==> config.mk <==
export PLATFORM = ihp-sg13g2
export DESIGN_NAME = rotor_stage
export DESIGN_NICKNAME = d
export VERILOG_FILES = /design/src/rtl/enigma_pkg.sv /design/src/rtl/rotor_map.sv /design/src/rtl/rotor_stage.sv
export SDC_FILE = /design/constraint.sdc
export NUM_CORES = 1
export LEC_CHECK = 0
export BUFFER_PORTS_ARGS = -buffer_cell sg13g2_buf_1
export CORE_MARGIN = 20
export CORE_UTILIZATION = 55
export DETAILED_ROUTE_END_ITERATION = 10
export PLACE_DENSITY = 0.8
export SLEW_MARGIN = 20
export SYNTH_ARGS = -nofsm -noshare
export SYNTH_HDL_FRONTEND = slang
export SYNTH_SLANG_ARGS = --single-unit
==> constraint.sdc <==
create_clock -name clk -period 4.8 [get_ports clk]
set_input_delay 0.48 -clock clk [delete_from_list [all_inputs] [get_ports clk]]
set_output_delay 0.48 -clock clk [all_outputs]
set_load 0.05 [all_outputs]
==> src/rtl/enigma_pkg.sv <==
// Shared types, wiring tables and mod-26 helpers for the Enigma rotor slice.
// Letters are 5-bit indices (0 = A) or 26-bit one-hot buses (bit 0 = A).
// Tables hold rotors I, II and III; the inverse tables serve the return path.
package enigma_pkg;

  localparam int unsigned LETTERS = 26;
  localparam int unsigned LW      = 5;

  typedef logic [LW-1:0]      letter_t;
  typedef logic [LETTERS-1:0] onehot_t;

  typedef enum logic {
    DIR_FWD = 1'b0,
    DIR_BWD = 1'b1
  } dir_e;

  localparam letter_t NOTCH_I   = 5'd16;  // Q
  localparam letter_t NOTCH_II  = 5'd4;   // E
  localparam letter_t NOTCH_III = 5'd21;  // V

  // EKMFLGDQVZNTOWYHXUSPAIBRCJ
  localparam letter_t WIRE_I_FWD [LETTERS] = '{
    5'd4,  5'd10, 5'd12, 5'd5,  5'd11, 5'd6,  5'd3,  5'd16, 5'd21, 5'd25,
    5'd13, 5'd19, 5'd14, 5'd22, 5'd24, 5'd7,  5'd23, 5'd20, 5'd18, 5'd15,
    5'd0,  5'd8,  5'd1,  5'd17, 5'd2,  5'd9};
  localparam letter_t WIRE_I_INV [LETTERS] = '{
    5'd20, 5'd22, 5'd24, 5'd6,  5'd0,  5'd3,  5'd5,  5'd15, 5'd21, 5'd25,
    5'd1,  5'd4,  5'd2,  5'd10, 5'd12, 5'd19, 5'd7,  5'd23, 5'd18, 5'd11,
    5'd17, 5'd8,  5'd13, 5'd16, 5'd14, 5'd9};

  // AJDKSIRUXBLHWTMCQGZNPYFVOE
  localparam letter_t WIRE_II_FWD [LETTERS] = '{
    5'd0,  5'd9,  5'd3,  5'd10, 5'd18, 5'd8,  5'd17, 5'd20, 5'd23, 5'd1,
    5'd11, 5'd7,  5'd22, 5'd19, 5'd12, 5'd2,  5'd16, 5'd6,  5'd25, 5'd13,
    5'd15, 5'd24, 5'd5,  5'd21, 5'd14, 5'd4};
  localparam letter_t WIRE_II_INV [LETTERS] = '{
    5'd0,  5'd9,  5'd15, 5'd2,  5'd25, 5'd22, 5'd17, 5'd11, 5'd5,  5'd1,
    5'd3,  5'd10, 5'd14, 5'd19, 5'd24, 5'd20, 5'd16, 5'd6,  5'd4,  5'd13,
    5'd7,  5'd23, 5'd12, 5'd8,  5'd21, 5'd18};

  // BDFHJLCPRTXVZNYEQGIKWUMOAS
  localparam letter_t WIRE_III_FWD [LETTERS] = '{
    5'd1,  5'd3,  5'd5,  5'd7,  5'd9,  5'd11, 5'd2,  5'd15, 5'd17, 5'd19,
    5'd23, 5'd21, 5'd25, 5'd13, 5'd24, 5'd4,  5'd16, 5'd6,  5'd8,  5'd10,
    5'd22, 5'd20, 5'd12, 5'd14, 5'd0,  5'd18};
  localparam letter_t WIRE_III_INV [LETTERS] = '{
    5'd24, 5'd0,  5'd6,  5'd1,  5'd15, 5'd2,  5'd17, 5'd3,  5'd18, 5'd4,
    5'd19, 5'd5,  5'd22, 5'd13, 5'd23, 5'd7,  5'd16, 5'd8,  5'd25, 5'd9,
    5'd21, 5'd11, 5'd20, 5'd10, 5'd14, 5'd12};

  function automatic letter_t notch_of(int unsigned id);
    case (id)
      2:       return NOTCH_II;
      3:       return NOTCH_III;
      default: return NOTCH_I;
    endcase
  endfunction

  // Wiring lookup; e must already be reduced to 0..25.
  function automatic letter_t wire_lookup(int unsigned id, dir_e dir, letter_t e);
    case (id)
      2:       return (dir == DIR_BWD) ? WIRE_II_INV[e]  : WIRE_II_FWD[e];
      3:       return (dir == DIR_BWD) ? WIRE_III_INV[e] : WIRE_III_FWD[e];
      default: return (dir == DIR_BWD) ? WIRE_I_INV[e]   : WIRE_I_FWD[e];
    endcase
  endfunction

  // Compare-and-correct modular add; both operands are 0..25.
  function automatic letter_t mod26_add(letter_t a, letter_t b);
    logic [LW:0] s;
    s = {1'b0, a} + {1'b0, b};
    if (s >= 6'(LETTERS)) s = s - 6'(LETTERS);
    return s[LW-1:0];
  endfunction

  // Compare-and-correct modular subtract; both operands are 0..25.
  function automatic letter_t mod26_sub(letter_t a, letter_t b);
    logic [LW:0] d;
    d = {1'b0, a} - {1'b0, b};
    if (a < b) d = d + 6'(LETTERS);
    return d[LW-1:0];
  endfunction

endpackage

==> src/rtl/rotor_map.sv <==
// Combinational rotor substitution for one direction.
// Ports: i_letter (one-hot in), i_pos (rotor position), i_dir (forward/inverse),
//        o_letter_c (one-hot out, 0 when input is not one-hot),
//        o_valid_onehot_c (input had exactly one bit set).
module rotor_map
  import enigma_pkg::*;
#(
  parameter int unsigned ROTOR_ID = 1
) (
  input  logic [25:0] i_letter,
  input  logic [4:0]  i_pos,
  input  logic        i_dir,
  output logic [25:0] o_letter_c,
  output logic        o_valid_onehot_c
);

  letter_t w_idx;
  letter_t w_entry;
  letter_t w_wired;
  letter_t w_result;
  logic    w_onehot;

  // Exactly one bit set: nonzero and clearing the lowest set bit leaves nothing.
  assign w_onehot = (i_letter != '0) && ((i_letter & (i_letter - 26'd1)) == '0);

  // Index of the set bit (only meaningful when w_onehot).
  always_comb begin
    w_idx = '0;
    for (int i = 0; i < int'(LETTERS); i++) begin
      if (i_letter[i]) w_idx = letter_t'(i);
    end
  end

  // Rotor offset enters on the contact side and is removed on the exit side.
  assign w_entry  = mod26_add(w_idx, i_pos);
  assign w_wired  = wire_lookup(ROTOR_ID, dir_e'(i_dir), w_entry);
  assign w_result = mod26_sub(w_wired, i_pos);

  assign o_letter_c       = w_onehot ? (onehot_t'(26'd1) << w_result) : '0;
  assign o_valid_onehot_c = w_onehot;

endmodule

==> src/rtl/rotor_stage.sv <==
// One Enigma rotor slice: stepping position counter plus registered forward
// (keyboard -> reflector) and backward (reflector -> lampboard) paths, latency 1.
// Ports: clk, reset (sync, active-high); load/init_pos set the position;
//        step_in/key step it; step_out carries to the next rotor; pos is the
//        position; fwd_*/bwd_* are the valid/one-hot letter paths; err is sticky.
// Optional macro ROTOR_DOUBLE_STEP_EN: also step when key=1 at the notch
// (middle-rotor double step); otherwise key is ignored.
module rotor_stage
  import enigma_pkg::*;
#(
  parameter int unsigned ROTOR_ID = 1
) (
  input  logic        clk,
  input  logic        reset,
  input  logic        load,
  input  logic [4:0]  init_pos,
  input  logic        step_in,
  input  logic        key,
  output logic        step_out,
  output logic [4:0]  pos,
  input  logic        fwd_valid_in,
  input  logic [25:0] fwd_in,
  output logic        fwd_valid_out,
  output logic [25:0] fwd_out,
  input  logic        bwd_valid_in,
  input  logic [25:0] bwd_in,
  output logic        bwd_valid_out,
  output logic [25:0] bwd_out,
  output logic        err
);

  localparam letter_t NOTCH    = notch_of(ROTOR_ID);
  localparam letter_t LAST_POS = letter_t'(LETTERS - 1);

  letter_t     r_pos;
  logic        r_step_out;
  logic        r_fwd_valid;
  logic [25:0] r_fwd_out;
  logic        r_bwd_valid;
  logic [25:0] r_bwd_out;
  logic        r_err;

  logic        w_at_notch;
  logic        w_step;
  logic [25:0] w_fwd_map;
  logic        w_fwd_ok;
  logic [25:0] w_bwd_map;
  logic        w_bwd_ok;

  assign w_at_notch = (r_pos == NOTCH);

`ifdef ROTOR_DOUBLE_STEP_EN
  // Key at the notch steps this rotor as well; coinciding with step_in is one step.
  assign w_step = step_in | (key & w_at_notch);
`else
  // key has no effect in this build; the masked term keeps the port referenced.
  assign w_step = step_in | (key & 1'b0);
`endif

  rotor_map #(.ROTOR_ID(ROTOR_ID)) u_fwd_map (
    .i_letter         (fwd_in),
    .i_pos            (r_pos),
    .i_dir            (DIR_FWD),
    .o_letter_c       (w_fwd_map),
    .o_valid_onehot_c (w_fwd_ok)
  );

  rotor_map #(.ROTOR_ID(ROTOR_ID)) u_bwd_map (
    .i_letter         (bwd_in),
    .i_pos            (r_pos),
    .i_dir            (DIR_BWD),
    .o_letter_c       (w_bwd_map),
    .o_valid_onehot_c (w_bwd_ok)
  );

  // Position, carry, data paths and sticky error. Data uses the pre-edge position.
  always_ff @(posedge clk) begin
    if (reset) begin
      r_pos       <= '0;
      r_step_out  <= 1'b0;
      r_fwd_valid <= 1'b0;
      r_fwd_out   <= '0;
      r_bwd_valid <= 1'b0;
      r_bwd_out   <= '0;
      r_err       <= 1'b0;
    end else begin
      if (load) begin
        r_step_out <= 1'b0;
        if (init_pos <= LAST_POS) begin
          r_pos <= init_pos;
        end else begin
          r_pos <= '0;
          r_err <= 1'b1;
        end
      end else if (w_step) begin
        r_step_out <= w_at_notch;
        r_pos      <= (r_pos == LAST_POS) ? '0 : r_pos + 5'd1;
      end else begin
        r_step_out <= 1'b0;
      end

      r_fwd_valid <= fwd_valid_in;
      if (fwd_valid_in) begin
        r_fwd_out <= w_fwd_map;
        if (!w_fwd_ok) r_err <= 1'b1;
      end

      r_bwd_valid <= bwd_valid_in;
      if (bwd_valid_in) begin
        r_bwd_out <= w_bwd_map;
        if (!w_bwd_ok) r_err <= 1'b1;
      end
    end
  end

  assign pos           = r_pos;
  assign step_out      = r_step_out;
  assign fwd_valid_out = r_fwd_valid;
  assign fwd_out       = r_fwd_out;
  assign bwd_valid_out = r_bwd_valid;
  assign bwd_out       = r_bwd_out;
  assign err           = r_err;

endmodule

# [Word level (Yosys, flattened, before mapping)]
# Memory sizes are Yosys's and may differ from the RTL's.
# Index checks and enable logic that the tools add are counted.
# W data, S select, Z words.
[word_totals] memories=2 register_bits=61 mem_bits_ro=320
[mem_list] name="(no name shown)" depth=32 word_bits=5 read_ports=1 rd_ports_with_merged_regs=0 write_ports=0 line_no="enigma_pkg.sv:64" text="default: return (dir == DIR_BWD) ? WIRE_I_INV[e] : WIRE_I_FWD[e];"
[mem_list] name="(no name shown)" depth=32 word_bits=5 read_ports=1 rd_ports_with_merged_regs=0 write_ports=0 line_no="enigma_pkg.sv:64"
[classes] order_cmp=7 muxes=70 shift=2 reduce_logical=8 bitwise=5 n_eq_ne=2 n_addsub=11
[ops] operator="$mux W5" n=60
[ops] operator="$and A26 B26 Y26" n=2
[ops] operator="$logic_not A26 Y1" n=2
[ops] operator="$mux W26" n=2
[ops] operator="$reduce_bool A26 Y1" n=2
[ops] operator="$shl A1 B5 Y26 const A" n=2
[ops] operator="$sub A26 B1 Y26 const B" n=2
[ops] operator="$add A5 B5 Y6" n=2
[ops] operator="$ge A6 B5 Y1 const B" n=2
[ops] operator="$ge A6 B6 Y1 const B" n=2
[ops] operator="$not A5 Y6" n=2
[ops] operator="$add A5 B5 Y5 const B" n=2
[ops] operator="$eq A5 B5 Y1 const B" n=2
[ops] operator="$lt A5 B5 Y1" n=2
[ops] operator="$sub A5 B5 Y5" n=2
[ops] operator="$sub A5 B5 Y5 const B" n=2
[ops] operator="$mux W1" n=8
[ops] operator="$add A5 B1 Y5 const B" n=1
[ops] operator="$le A5 B5 Y1 const B" n=1
[ops] operator="$reduce_or A3 Y1" n=1
[ops] operator="$logic_and A1 B1 Y1" n=2
[ops] operator="$reduce_bool A2 Y1" n=1
[ops] operator="$not A1 Y1" n=1

# [Depth between registers and ports, before layout]
# Gate-level depths: netlist of run 1.
[depth] depth_word=37 depth_mapped=29 depth_no_buf=19

# [Modules after synthesis]
# From an unflattened synthesis of run 1, not the netlist that was laid out.
[unflattened] hier_cells=1557 area_unflattened_um2=17861.7
[modules_own_cells] module="rotor_map at u_fwd_map" area_per_inst_um2=6591.3 n_inst=1 cells_each=652
[modules_own_cells] module="rotor_map at u_bwd_map" area_per_inst_um2=6230.0 n_inst=1 cells_each=608
[modules_own_cells] module="rotor_stage" area_per_inst_um2=5040.4 n_inst=1 cells_each=297

# [Worst setup path before layout of run 1]
# Ideal clock, no wire load.
[synth_timing] kind="input to register" from="input fwd_in[23]" to="register r_fwd_out[14] (netlist: fwd_out[14])" arrival_time_ns=3.663 setup_slack_ns=1.008 stages=28 required_time_ns=4.671 path_cell_list="buf_8 or2_1 nor3_2 and4_1 a221oi_1 buf_4 or2_1 buf_1 a221oi_1 buf_4 nand3b_1 and3_1 buf_4 nand2_2 a221oi_1 nand4_1 o21ai_1 buf_2 and2_1 buf_8 mux2_1 buf_4 or3_1 a221oi_1 nand3b_1 or4_1 buf_4 o21ai_1"
[synth_via] elab_chain_cells=15 word_cells_on_any_way=22
[synth_lines] item="start: declaration" line_no="rotor_stage.sv:22" text="input logic [25:0] fwd_in,"
[synth_lines] item="$mux W5 (3 in series)" line_no="rotor_map.sv:30" text="if (i_letter[i]) w_idx = letter_t'(i);"
[synth_lines] item="$add A5 B5 Y6" line_no="enigma_pkg.sv:71" text="s = {1'b0, a} + {1'b0, b};"
[synth_lines] item="$sub A5 B5 Y5 or $ge A6 B5 Y1 (tied branches)" line_no="enigma_pkg.sv:72" text="if (s >= 6'(LETTERS)) s = s - 6'(LETTERS);"
[synth_lines] item="$mux W5" line_no="enigma_pkg.sv:72"
[synth_lines] item="$not A5 Y6"
[synth_lines] item="$mem_v2 Z32 W5"
[synth_lines] item="$mux W5 (not written as such) (2 in series)" line_no="enigma_pkg.sv:64"
[synth_lines] item="$sub A5 B5 Y5" line_no="enigma_pkg.sv:79" text="d = {1'b0, a} - {1'b0, b};"
[synth_lines] item="$add A5 B5 Y5" line_no="enigma_pkg.sv:80" text="if (a < b) d = d + 6'(LETTERS);"
[synth_lines] item="$mux W5" line_no="enigma_pkg.sv:80"
[synth_lines] item="$shl A1 B5 Y26" line_no="rotor_map.sv:39" text="assign o_letter_c = w_onehot ? (onehot_t'(26'd1) << w_result) : '0;"
[synth_lines] item="$mux W26 (*)" line_no="rotor_map.sv:39"
[synth_lines] item="end signal: assignment" line_no="rotor_stage.sv:104" text="r_fwd_out <= w_fwd_map;"
[synth_lines] item="end: declaration" line_no="rotor_stage.sv:38" text="logic [25:0] r_fwd_out;"
# Every way passes the cells marked *; elsewhere a longest branch is shown, timed or not. The select of a mux whose other input is x is not followed.
# A chain may end at the register's enable or synchronous reset.

# [Final worst setup path of run 1]
[layout_timing] from="input bwd_in[1]" to="register r_bwd_out[21] (netlist: bwd_out[21])"
[layout_via] elab_chain_cells=37 word_cells_on_any_way=44
[layout_lines] item="start: declaration" line_no="rotor_stage.sv:26" text="input logic [25:0] bwd_in,"
[layout_lines] item="$mux W1" line_no="rotor_map.sv:30"
[layout_lines] item="$mux W5 (24 in series)" line_no="rotor_map.sv:30"
[layout_lines] item="$add A5 B5 Y6" line_no="enigma_pkg.sv:71"
[layout_lines] item="$sub A5 B5 Y5 or $ge A6 B5 Y1 (tied branches)" line_no="enigma_pkg.sv:72"
[layout_lines] item="$mux W5" line_no="enigma_pkg.sv:72"
[layout_lines] item="$not A5 Y6 (not written as such)" line_no="enigma_pkg.sv:64"
[layout_lines] item="$mem_v2 Z32 W5"
[layout_lines] item="$mux W5 (not written as such) (2 in series)" line_no="enigma_pkg.sv:64"
[layout_lines] item="$sub A5 B5 Y5" line_no="enigma_pkg.sv:79"
[layout_lines] item="$add A5 B5 Y5" line_no="enigma_pkg.sv:80"
[layout_lines] item="$mux W5" line_no="enigma_pkg.sv:80"
[layout_lines] item="$shl A1 B5 Y26" line_no="rotor_map.sv:39"
[layout_lines] item="$mux W26 (*)" line_no="rotor_map.sv:39"
[layout_lines] item="end signal: assignment" line_no="rotor_stage.sv:110" text="r_bwd_out <= w_bwd_map;"
[layout_lines] item="end: declaration" line_no="rotor_stage.sv:40" text="logic [25:0] r_bwd_out;"
# Marked as above.

==> flow_results.org, run 1 <==
** Run status
- Outcome :: finished with violations
- The checks that failed: max-fanout violations.

** Global route
- The via count of the first global-routing pass is ~7700.
- Summed over all layers, the global routing overflow is 0.
- Number of antenna violations at the first check in global routing :: 0
- Wire length of the first global-routing pass :: a little under 50 mm
- Largest net degree at the start of global routing :: 17
- Global routing consumed, over all layers together, between 10% and 20% of the routing resources.

** Place
- At the end of routability-driven placement, the weighted congestion stood at 0.597.
- Placed instance area :: ~0.014 mm^2
- Port buffering added around 120 buffers.
- Total instance count after detailed placement :: 1208
- Detail Placement HPWL :: about 25 mm

** Logic synthesis
- Summing the areas of all and, or, nand and nor instances in the mapped netlist gives about 40% of the synthesized area.
- In this run, synthesis produced a sequential element count of 61.
- Of the total synthesized cell area, the portion taken by XOR and XNOR cells is 3.50%.
- In the synthesized netlist the dominant register cell turns out to be sg13g2_dfrbpq_1.
- In the synthesized netlist, the number of instances is 1064.
- Largest cells by area after synthesis :: sg13g2_dfrbpq_1 23%, sg13g2_o21ai_1 9.1%, sg13g2_nand2_1 7.2%
- Multiplexer area fraction after synthesis :: around 1.8%
- For this run, the number of Yosys warnings is 1.
- A synthesized cell averages between 10 and 15 um^2.
- Post-Syn Area :: 0.0129 mm^2
- Post-synth top area cell :: sg13g2_dfrbpq_1
- Dominant combinational cell family by area after synthesis :: simple AND/OR/NAND/NOR gates
- Portion of the post-synthesis area used by sequential elements :: 23.3%
- Number of distinct library cell variants in the gate-level netlist after synthesis :: 38
- Complex-gate fraction of the synthesized area :: between 20 and 25%
- Of the post-synthesis cell area, the dominant cell type holds 23.3%.

** STA
- In the final timing run, aggregate negative setup slack is 0 ps.
- The worst path uses 89.4% of the clock period.
- Between clock sinks in the finished design, the worst skew comes to between 8 and 9 ps.
- For this run, the top clock speed supported by timing is ~230 MHz.
- Headroom to the max-slew limit came out at 81.9%.
- At the pin with the least slew margin, the transition time is about 450 ps.
- The number of max-fanout violations in the final report was 1.
- Final Slew Violations :: 0
- Setup repair after global routing left no endpoint under its margin.
- For the finished layout, the period the worst path requires is about 4300 ps.
- The hold violation count in the final report is 0.
- Setup violations remaining at the end of the flow were counted as 0.

** Route
- Number of nets still failing antenna checks after routing :: 0
- Vias per cell :: about 6.6
- The final layout contains routed wiring with a total length of ~30 mm.
- Count of routing violations after the opening detailed-route iteration :: approximately 560
- Before antenna repair, the detailed router went through 4 iterations.
- For this block, the via count after detailed routing is a little over 8000.
- Residual DRC count :: 0
- Drt wl/cell :: around 25 um

** Power
- IR Drop Worst-Case VDD :: 5.63 mV
- Power dissipated by switching net loads :: around 660 uW
- Overall Power :: 2140 uW
- Clock network fraction of design power :: between 30% and 40%
- The analysis attributes to cell leakage a power of between 0.5 and 0.6 uW.
- Combinational cells account for ~35% of the total power.
- In this run the power density over the cells is ~150 mW/mm^2.
- The share of total power dissipated in sequential elements is 32.6%.
- Sw frac :: a little under a third
- Pint :: 1480 uW

** Floorplanning
- The die covers between 0.03 and 0.04 mm^2.
- The floorplan step defined a core boundary enclosing approximately 0.023 mm^2.
- After floorplanning, the core was divided into 39 placement rows.
- Number of primary I/O pins :: 125
- Vert. Die Dim :: about 190 um
- Once the floorplan was initialized, standard cells occupied between 50% and 60% of the core.
- The die is ~190 um wide.
- Tapcells inserted :: 0

** Worst setup path
- Largest fanout of any net on the critical path :: 8
- The critical path is of the primary input to flop type.
- STA classifies the critical path startpoint as a primary input.
- The worst register-to-register path begins at pos[0].
- Endpoint of the most critical register-to-register path :: bwd_out[21]
- The worst setup path is captured at a flop.
- The slowest stage of the critical path belongs to the cell sg13g2_a221oi_1.
- Data on the critical path arrives at its endpoint at ~4400 ps.
- Length in cells of the worst reg-to-reg path :: 18
- Traced cell by cell, the critical path runs through buf_1 > nor2b_1 > nor3_1 > o21ai_1 > a221oi_1 > buf_1 > nand2b_1 > xnor2_1 > xnor2_1 > a21o_1 > and2_1 > buf_1 > or4_1 > nand4_1 > a221oi_1 > nor2_1 > a221oi_1 > and3_1 > xnor2_1 > nor2b_1 > nand2b_1 > o21ai_1.
- WP data required :: between 4000 and 5000 ps
- The setup check on the worst reg-to-reg path leaves a slack of slightly above 800 ps.
- The largest single stage delay on the critical path is between 300 and 400 ps.
- Capturing instance or port of the critical path :: bwd_out[21]
- Launching element of the worst setup path :: bwd_in[1]

** Final layout
- Final-layout fill cell count :: about 1200
- From synthesis to final layout, the design area changed by 12.1%.
- Antenna diodes :: 0
- Area taken by multi-input logic gates :: about 0.0087 mm^2
- Post-layout net count :: between 1000 and 1500
- For this run, the number of standard cells in the final layout without fillers is approximately 1200.
- Ratio of cells with drive above 1 in the final layout :: approximately 4.2%
- Footprint of the flip-flops and latches :: 0.00299 mm^2
- Area of all placed cells without fillers :: ~0.014 mm^2
- Measured on the finished design, the core utilization comes to ~64%.

** CTS
- Number of sinks on the clock net :: 61
- H-tree depth reported by CTS :: 4
- Hold buffers post-CTS :: 0
- Clock tree buffer depth :: 2
- Buffers added to address setup during post-CTS repair amount to 0.
- CTS tree :: done
- Clock latency of the later-clocked register in the worst-skew pair :: a little under 300 ps
- Root buf cell :: sg13g2_buf_8
- Number of buffers added by the clock tree synthesis step :: 17
- After clock tree synthesis, the clock-pin slew on the worst setup and hold paths is approximately 30 ps.
- Number of gates resized after CTS :: 0

** Run
- Max cap viols :: 0

** Worst hold path
- The worst hold path belongs to the class flop to flop.
==> critical path, delay by kind of cell <==
kind            cells  cell delay, ps
simple gates       10            1660
compound gates      6            1330
xor+xnor            3             490
buf+inv             3             480
==> power groups by stage <==
stage / clock [uW] / sequential [uW] / combinational, uW
after detailed placement: 0 / 702 / 738
after global placement: 0 / 702 / 725
after global routing: 712 / 697 / 829
after CTS: 691 / 697 / 741
after floorplan: 0 / 706 / 627
final: 683 / 697 / 756
==> synthesized netlist by cell type, types with 5 or more instances <==
master / number
sg13g2_nand3_1: 37
sg13g2_a221oi_1: 34
sg13g2_mux2_1: 13
sg13g2_nand3b_1: 7
sg13g2_or3_1: 15
sg13g2_nor4_2: 11
sg13g2_nand2_1: 128
sg13g2_dfrbpq_1: 61
sg13g2_nand4_1: 34
sg13g2_nand2b_1: 31
sg13g2_buf_2: 19
sg13g2_a22oi_1: 21
sg13g2_nand2_2: 6
sg13g2_nor3_2: 7
sg13g2_a21o_1: 27
sg13g2_nor2_1: 98
sg13g2_and4_1: 12
sg13g2_buf_4: 19
sg13g2_o21ai_1: 129
sg13g2_buf_1: 55
sg13g2_nor4_1: 31
sg13g2_buf_8: 5
sg13g2_a21oi_2: 5
sg13g2_and2_1: 25
sg13g2_nor3_1: 40
sg13g2_or4_1: 14
sg13g2_a21oi_1: 65
sg13g2_inv_1: 29
sg13g2_xnor2_1: 29
sg13g2_nor2b_1: 14
sg13g2_or2_1: 30
==> worst min-delay path by stage <==
stage                            from          end  depth (start not counted)
after floorplan           fwd_out[10]  fwd_out[10]                          2
after global placement    fwd_out[14]  fwd_out[14]                          2
after detailed placement   fwd_out[7]   fwd_out[7]                          2
after CTS                 fwd_out[16]  fwd_out[16]                          2
after global routing      bwd_out[19]  bwd_out[19]                          2
final                      bwd_out[4]   bwd_out[4]                          2
==> sequential cells by signal (all words and copies together), names as in the netlist <==
signal         count
fwd_valid_out      1
step_out           1
bwd_valid_out      1
err                1
pos                5
fwd_out           26
bwd_out           26
==> per-stage QoR <==
| stage | hold slack (ps) | worst slack [ps] |
|---|---|---|
| floorplan | 406 | 1010 |
| global placement | 270 | 404 |
| detailed placement | 274 | 306 |
| CTS | 283 | 555 |
| global route | 297 | 147 |
| finish | 280 | 509 |
==> routing by layer <==
layer   GRT usage, %  wire, um
Metal5             0         0
Metal3          16.3     13300
Metal2          28.3     15300
Metal4        0.0484      1470
==> cell type report <==
class,instances,share of cell area (%)
Clock buffer,17,5.20
Clock inverter,3,0.113
Inverter,30,1.15
Multi-Input combinational cell,874,60.6
Sequential cell,61,20.7
Tie cell,61,3.07
Timing Repair Buffer,182,9.17
==> cell families after synthesis <==
kind of cell	count (synthesis)
multiplexers	13
AND/OR/NAND/NOR	548
other	1
XOR/XNOR	31
flip-flops	61
buffers and inverters	128
AO/OA/AOI/OAI	282
==> placed cells by master (no fill, tap or decap), types with 32 or more instances in the layout <==
| cell | netlist | layout |
|---|---|---|
| sg13g2_buf_1 | 55 | 182 |
| sg13g2_nor2_1 | 98 | 98 |
| sg13g2_a221oi_1 | 34 | 34 |
| sg13g2_nor3_1 | 40 | 40 |
| sg13g2_nand3_1 | 37 | 37 |
| sg13g2_dfrbpq_1 | 61 | 61 |
| sg13g2_o21ai_1 | 129 | 129 |
| sg13g2_nand2_1 | 128 | 128 |
| sg13g2_nand4_1 | 34 | 34 |
| sg13g2_a21oi_1 | 65 | 65 |
| sg13g2_inv_1 | 29 | 32 |
| sg13g2_tiehi | 1 | 61 |
(Power assumes the default switching activity.)
==> inputs of run 2 (changes only) <==
--- a/config.mk
+++ b/config.mk
@@ -5,11 +5,12 @@
 export SDC_FILE = /design/constraint.sdc
 export NUM_CORES = 1
 export LEC_CHECK = 0
+export ABC_AREA = 1
 export BUFFER_PORTS_ARGS = -buffer_cell sg13g2_buf_1
 export CORE_MARGIN = 20
 export CORE_UTILIZATION = 55
 export DETAILED_ROUTE_END_ITERATION = 10
-export PLACE_DENSITY = 0.8
+export PLACE_DENSITY = 0.82
 export SLEW_MARGIN = 20
 export SYNTH_ARGS = -nofsm -noshare
 export SYNTH_HDL_FRONTEND = slang
==> constraint.sdc (replaced) <==
create_clock -name clk -period 4.8 [get_ports clk]
set_input_delay 0.24 -clock clk [delete_from_list [all_inputs] [get_ports clk]]
set_output_delay 0.24 -clock clk [all_outputs]
set_load 0.05 [all_outputs]
==> run 2 against run 1 <==
The run still ends with max-fanout violations unresolved. Critical path depth is 27 higher. Clock power is 42% lower. Power is 9.4% lower. Register-to-register slack better by 670 ps. Critical path type unchanged. Largest cell class unchanged.
==> flow_results.org, run 2 <==
** Logic synthesis
- Portion of the post-synthesis area used by sequential elements :: 28.6% (was 23.3%)
- The dominant register cell in the synthesized netlist is sg13g2_dfrbpq_1 (unchanged).
- The fraction of synthesized cell area taken by the top area cell type came to 28.6% (was 23.3%).
- Largest cells by area after synthesis :: sg13g2_dfrbpq_1 29%, sg13g2_nand2_1 16%, sg13g2_nand2_2 9.8% (was sg13g2_dfrbpq_1 23%, sg13g2_o21ai_1 9.1%, sg13g2_nand2_1 7.2%)
- The mapped cell area was 0.0104 mm^2 (was 0.0129 mm^2).
- The cell taking the most area after synthesis was sg13g2_dfrbpq_1 (unchanged).
- Most common cell in the netlist :: sg13g2_nand2_1 (was sg13g2_o21ai_1)
- Syn avg cell area :: 11.3 um^2 (was 12.1 um^2)
- Number of distinct library cell variants in the gate-level netlist after synthesis :: 33 (was 38)
- Top post-synthesis cells by count: 233 x sg13g2_nand2_1, 104 x sg13g2_inv_1, 96 x sg13g2_nor2_1 (was 129 x sg13g2_o21ai_1, 128 x sg13g2_nand2_1, 98 x sg13g2_nor2_1).
- Synthesized flop and latch total :: 61 (unchanged)
- The number of warning messages in the yosys log was 1 (unchanged).
- Cell count after synthesis :: 928 (was 1064)

** CTS
- Root buf cell :: sg13g2_buf_4 (was sg13g2_buf_8)
- Clock tree buffer depth :: 2 (unchanged)
- The clock insertion delay at the later pin of the skew report is 330 ps (was 290 ps).
- CTS tree :: done (unchanged)
- The quantity of hold-fixing buffers added after cts was 0 (unchanged).
- Number of buffers added by the clock tree synthesis step :: 17 (unchanged)
- The clock-pin slew of the registers on the worst-case setup and hold paths came to 30 ps (about the same).
- The number of instances resized during post-cts repair came to 0 (unchanged).
- Number of sinks on the clock net :: 61 (unchanged)
- H-tree depth reported by CTS :: 4 (unchanged)
- Number of buffers inserted to repair setup after CTS :: 0 (unchanged)

** Global route
- The global-route congestion overflow total was 0 (unchanged).
- The largest net degree at the start of global routing came to 17 (unchanged).
- Number of antenna violations at the first check in global routing :: 0 (unchanged)
- Total routing usage reported by global routing :: 9.52% (was 10.8%)
- The via count of the first global-routing pass was 6041 (was 7702).
- Wire length of the first global-routing pass :: 35.3 mm (was 48.2 mm)

** Route
- Number of nets still failing antenna checks after routing :: 0 (unchanged)
- The iteration count of the initial detailed-routing pass came to 5 (was 4).
- Residual DRC count :: 0 (unchanged)
- The total Metal3 wirelength after detailed routing is 9.39 mm (was 13.3 mm).
- The DRC violation total after the first TritonRoute iteration was 252 (was 559).
- The wire length on Metal4 came to 636 um (was 1.47 mm).
- The total number of vias came to 6090 (was 8137).
- DRT Metal2 WL :: 11.7 mm (was 15.3 mm)
- Vias per cell :: 5.40 (was 6.63)
- The per-cell routed wire length came to 19.3 um (was 24.6 um).
- Wire length reported by the detailed router :: 21.8 mm (was 30.2 mm)

** Run
- Max cap viols :: 0 (unchanged)

** Place
- Routability congestion estimate :: 0.516 (was 0.597)
- Detail Placement HPWL :: 18.5 mm (was 24.6 mm)
- Port buffer count :: 123 (unchanged)

** Worst hold path
- The start point of the worst hold path is step_in (was bwd_out[4]).
- The worst min-delay path endpoint is step_out (was bwd_out[4]).
- Hold Crit Depth :: 3 (was 2)
- The type of the most critical hold path is primary input to flop (was flop to flop).

** STA
- Max-fanout violation count :: 1 (unchanged)
- The final period utilization was 78.9% (was 89.4%).
- Worst slew margin :: 84.5% (was 81.9%)
- The worst hold margin came to 92.2 ps (was 280 ps).
- The sum of negative setup slack came to 0 ps (unchanged).
- Unrepaired setup endpoints after global routing: no (unchanged).
- The number of pins with negative max-slew slack in the final report was 0 (unchanged).
- Setup clock skew after layout :: 6.60 ps (was 8.60 ps)
- Final critical path time including I/O delays and setup :: 3790 ps (was 4290 ps)
- The actual transition at the worst max-transition pin was 388 ps (was 453 ps).
- Final Hold Vio Count :: 0 (unchanged)
- # setup viols final :: 0 (unchanged)
- Achievable frequency :: 264 MHz (was 233 MHz)

** Worst setup path
- Worst setup slack for register-to-register paths :: 1480 ps (was 810 ps)
- The critical path launch point type is a primary input (unchanged).
- WP data required :: 5000 ps (was 4940 ps)
- The largest driver fanout on the critical path is 7 (was 8).
- The data arrival time at the worst-slack endpoint came to 3990 ps (was 4430 ps).
- The category of the critical setup timing path was primary input to flop (unchanged).
- Cell family contributing the most delay on the critical path :: simple AND/OR/NAND/NOR gates (unchanged)
- The critical register-to-register path startpoint is pos[2] (was pos[0]).
- Most used cell along the critical path :: sg13g2_nand2_2
- The capture point of the worst reg-to-reg path was bwd_out[24] (was bwd_out[21]).
- The sort of element at the end of the critical path is a flop (unchanged).
- The combined buffer and inverter count along the critical path came to 2 (was 3).
- Launching element of the worst setup path :: fwd_in[2] (was bwd_in[1])
- Length in cells of the worst reg-to-reg path :: 25 (was 18)
- CP max stage delay :: 270 ps (was 370 ps)
- The critical path's slowest cell was sg13g2_nand4_1 (was sg13g2_a221oi_1).

** Floorplanning
- The floorplan core area is 0.0182 mm^2 (was 0.0225 mm^2).
- Horizontal extent of the die :: 178 um (was 193 um)
- Tapcells inserted :: 0 (unchanged)
- The floorplan die area is 0.0316 mm^2 (was 0.0372 mm^2).
- The number of top-level pins was 125 (unchanged).
- Placement row count :: 35 (was 39)
- Starting density of the core :: 57.5% (was 57.1%)
- Vert. Die Dim :: 178 um (was 193 um)

** Final layout
- Ratio of cells with drive above 1 in the final layout :: 13.4% (was 4.23%)
- Footprint of the flip-flops and latches :: 0.00299 mm^2 (unchanged)
- Area growth from synthesis to layout :: 15.3% (was 12.1%)
- The diode insertion count for antenna repair was 0 (unchanged).
- Area taken by multi-input logic gates :: 0.00652 mm^2 (was 0.00873 mm^2)
- Post-layout net count :: 1190 (was 1291)
- The number of filler cells placed in the layout is 1061 (was 1222).
- Top library cells by usage in the layout, fill and taps aside :: 233 x sg13g2_nand2_1, 141 x sg13g2_buf_1, 107 x sg13g2_inv_1 (was 182 x sg13g2_buf_1, 129 x sg13g2_o21ai_1, 128 x sg13g2_nand2_1)
- The most frequent standard cell in the layout excluding fill and tap cells is sg13g2_nand2_1 (was sg13g2_buf_1).

** Power
- Leakage Power :: 0.414 uW (was 0.569 uW)
- The peak supply drop is 5.41 mV (was 5.63 mV).
- Pwr/cell area :: 161 mW/mm^2 (was 148 mW/mm^2)

** Run status
- Outcome :: finished with violations (unchanged)
- Violated checks: max-fanout violations (unchanged).
## run 2: cell types whose count changed after synthesis, moves of 22 or more
cell / delta
sg13g2_nand2_2: +88
sg13g2_nand2_1: +105
sg13g2_inv_1: +75
sg13g2_a21o_1: -22
sg13g2_nor4_1: -29
sg13g2_and2_1: -22
sg13g2_nor3_1: -24
sg13g2_nand3_1: +41
sg13g2_a221oi_1: -26
sg13g2_o21ai_1: -89
sg13g2_or2_1: -27
sg13g2_buf_1: -49
## run 2: worst min-delay path, cell delays in order
cell and delay (ps):
sg13g2_buf_1 60, sg13g2_nand4_1 50, sg13g2_nor2_1 30
## run 2: cells by family (layout without fill, tap and decap cells)
family / Yosys count / after routing / share of synthesized area, %
simple gates: 596 / 596 / 48.7
other cells: 1 / 61 / 0.0695
xor+xnor: 19 / 19 / 2.64
buf+inv: 138 / 277 / 8.89
flops: 61 / 61 / 28.6
compound gates: 113 / 113 / 11.1
## run 2: layout make-up
cell class / instances / share of cell area [%]
repair buffers: 141 / 8.49
clock inverters: 3 / 0.136
tie cells: 61 / 3.67
inverters: 116 / 5.51
multi-input cells: 728 / 54.1
clock buffers: 17 / 3.25
flip-flops and latches: 61 / 24.8
## run 2: power by group
group          switching (uW)  total [uW]  internal (uW)
Combinational             587         844            257
Clock                     141         394            252
Sequential               4.41         697            693
Total                     732        1930           1200
## run 2: through the flow
stage	cell area (um^2)	std cells	total power, uW	worst slack [ps]	util (%)
finish	12000	1127	1930	1010	66.3
CTS	12000	1127	1930	1040	66.3
global route	12000	1127	2070	606	66.3
floorplan	10900	988	1400	1420	-
global placement	11600	1107	1510	806	64.1
detailed placement	11600	1107	1530	725	64.1
## run 2: worst max-delay path by stage
stage	end	cells after the start
after CTS	fwd_out[14]	49
after floorplan	bwd_out[12]	48
final	fwd_out[14]	49
after detailed placement	bwd_out[24]	49
after global placement	fwd_out[13]	51
after global routing	bwd_out[24]	49
## run 2: routing by layer
metal | share of wire, % | vias up | global-route usage (%)
Metal1 | - | 3341 | -
Metal2 | 54 | 2619 | 24.6
Metal3 | 43 | 128 | 14.7
Metal4 | 2.9 | 2 | 0
Metal5 | 0.0046 | - | 0
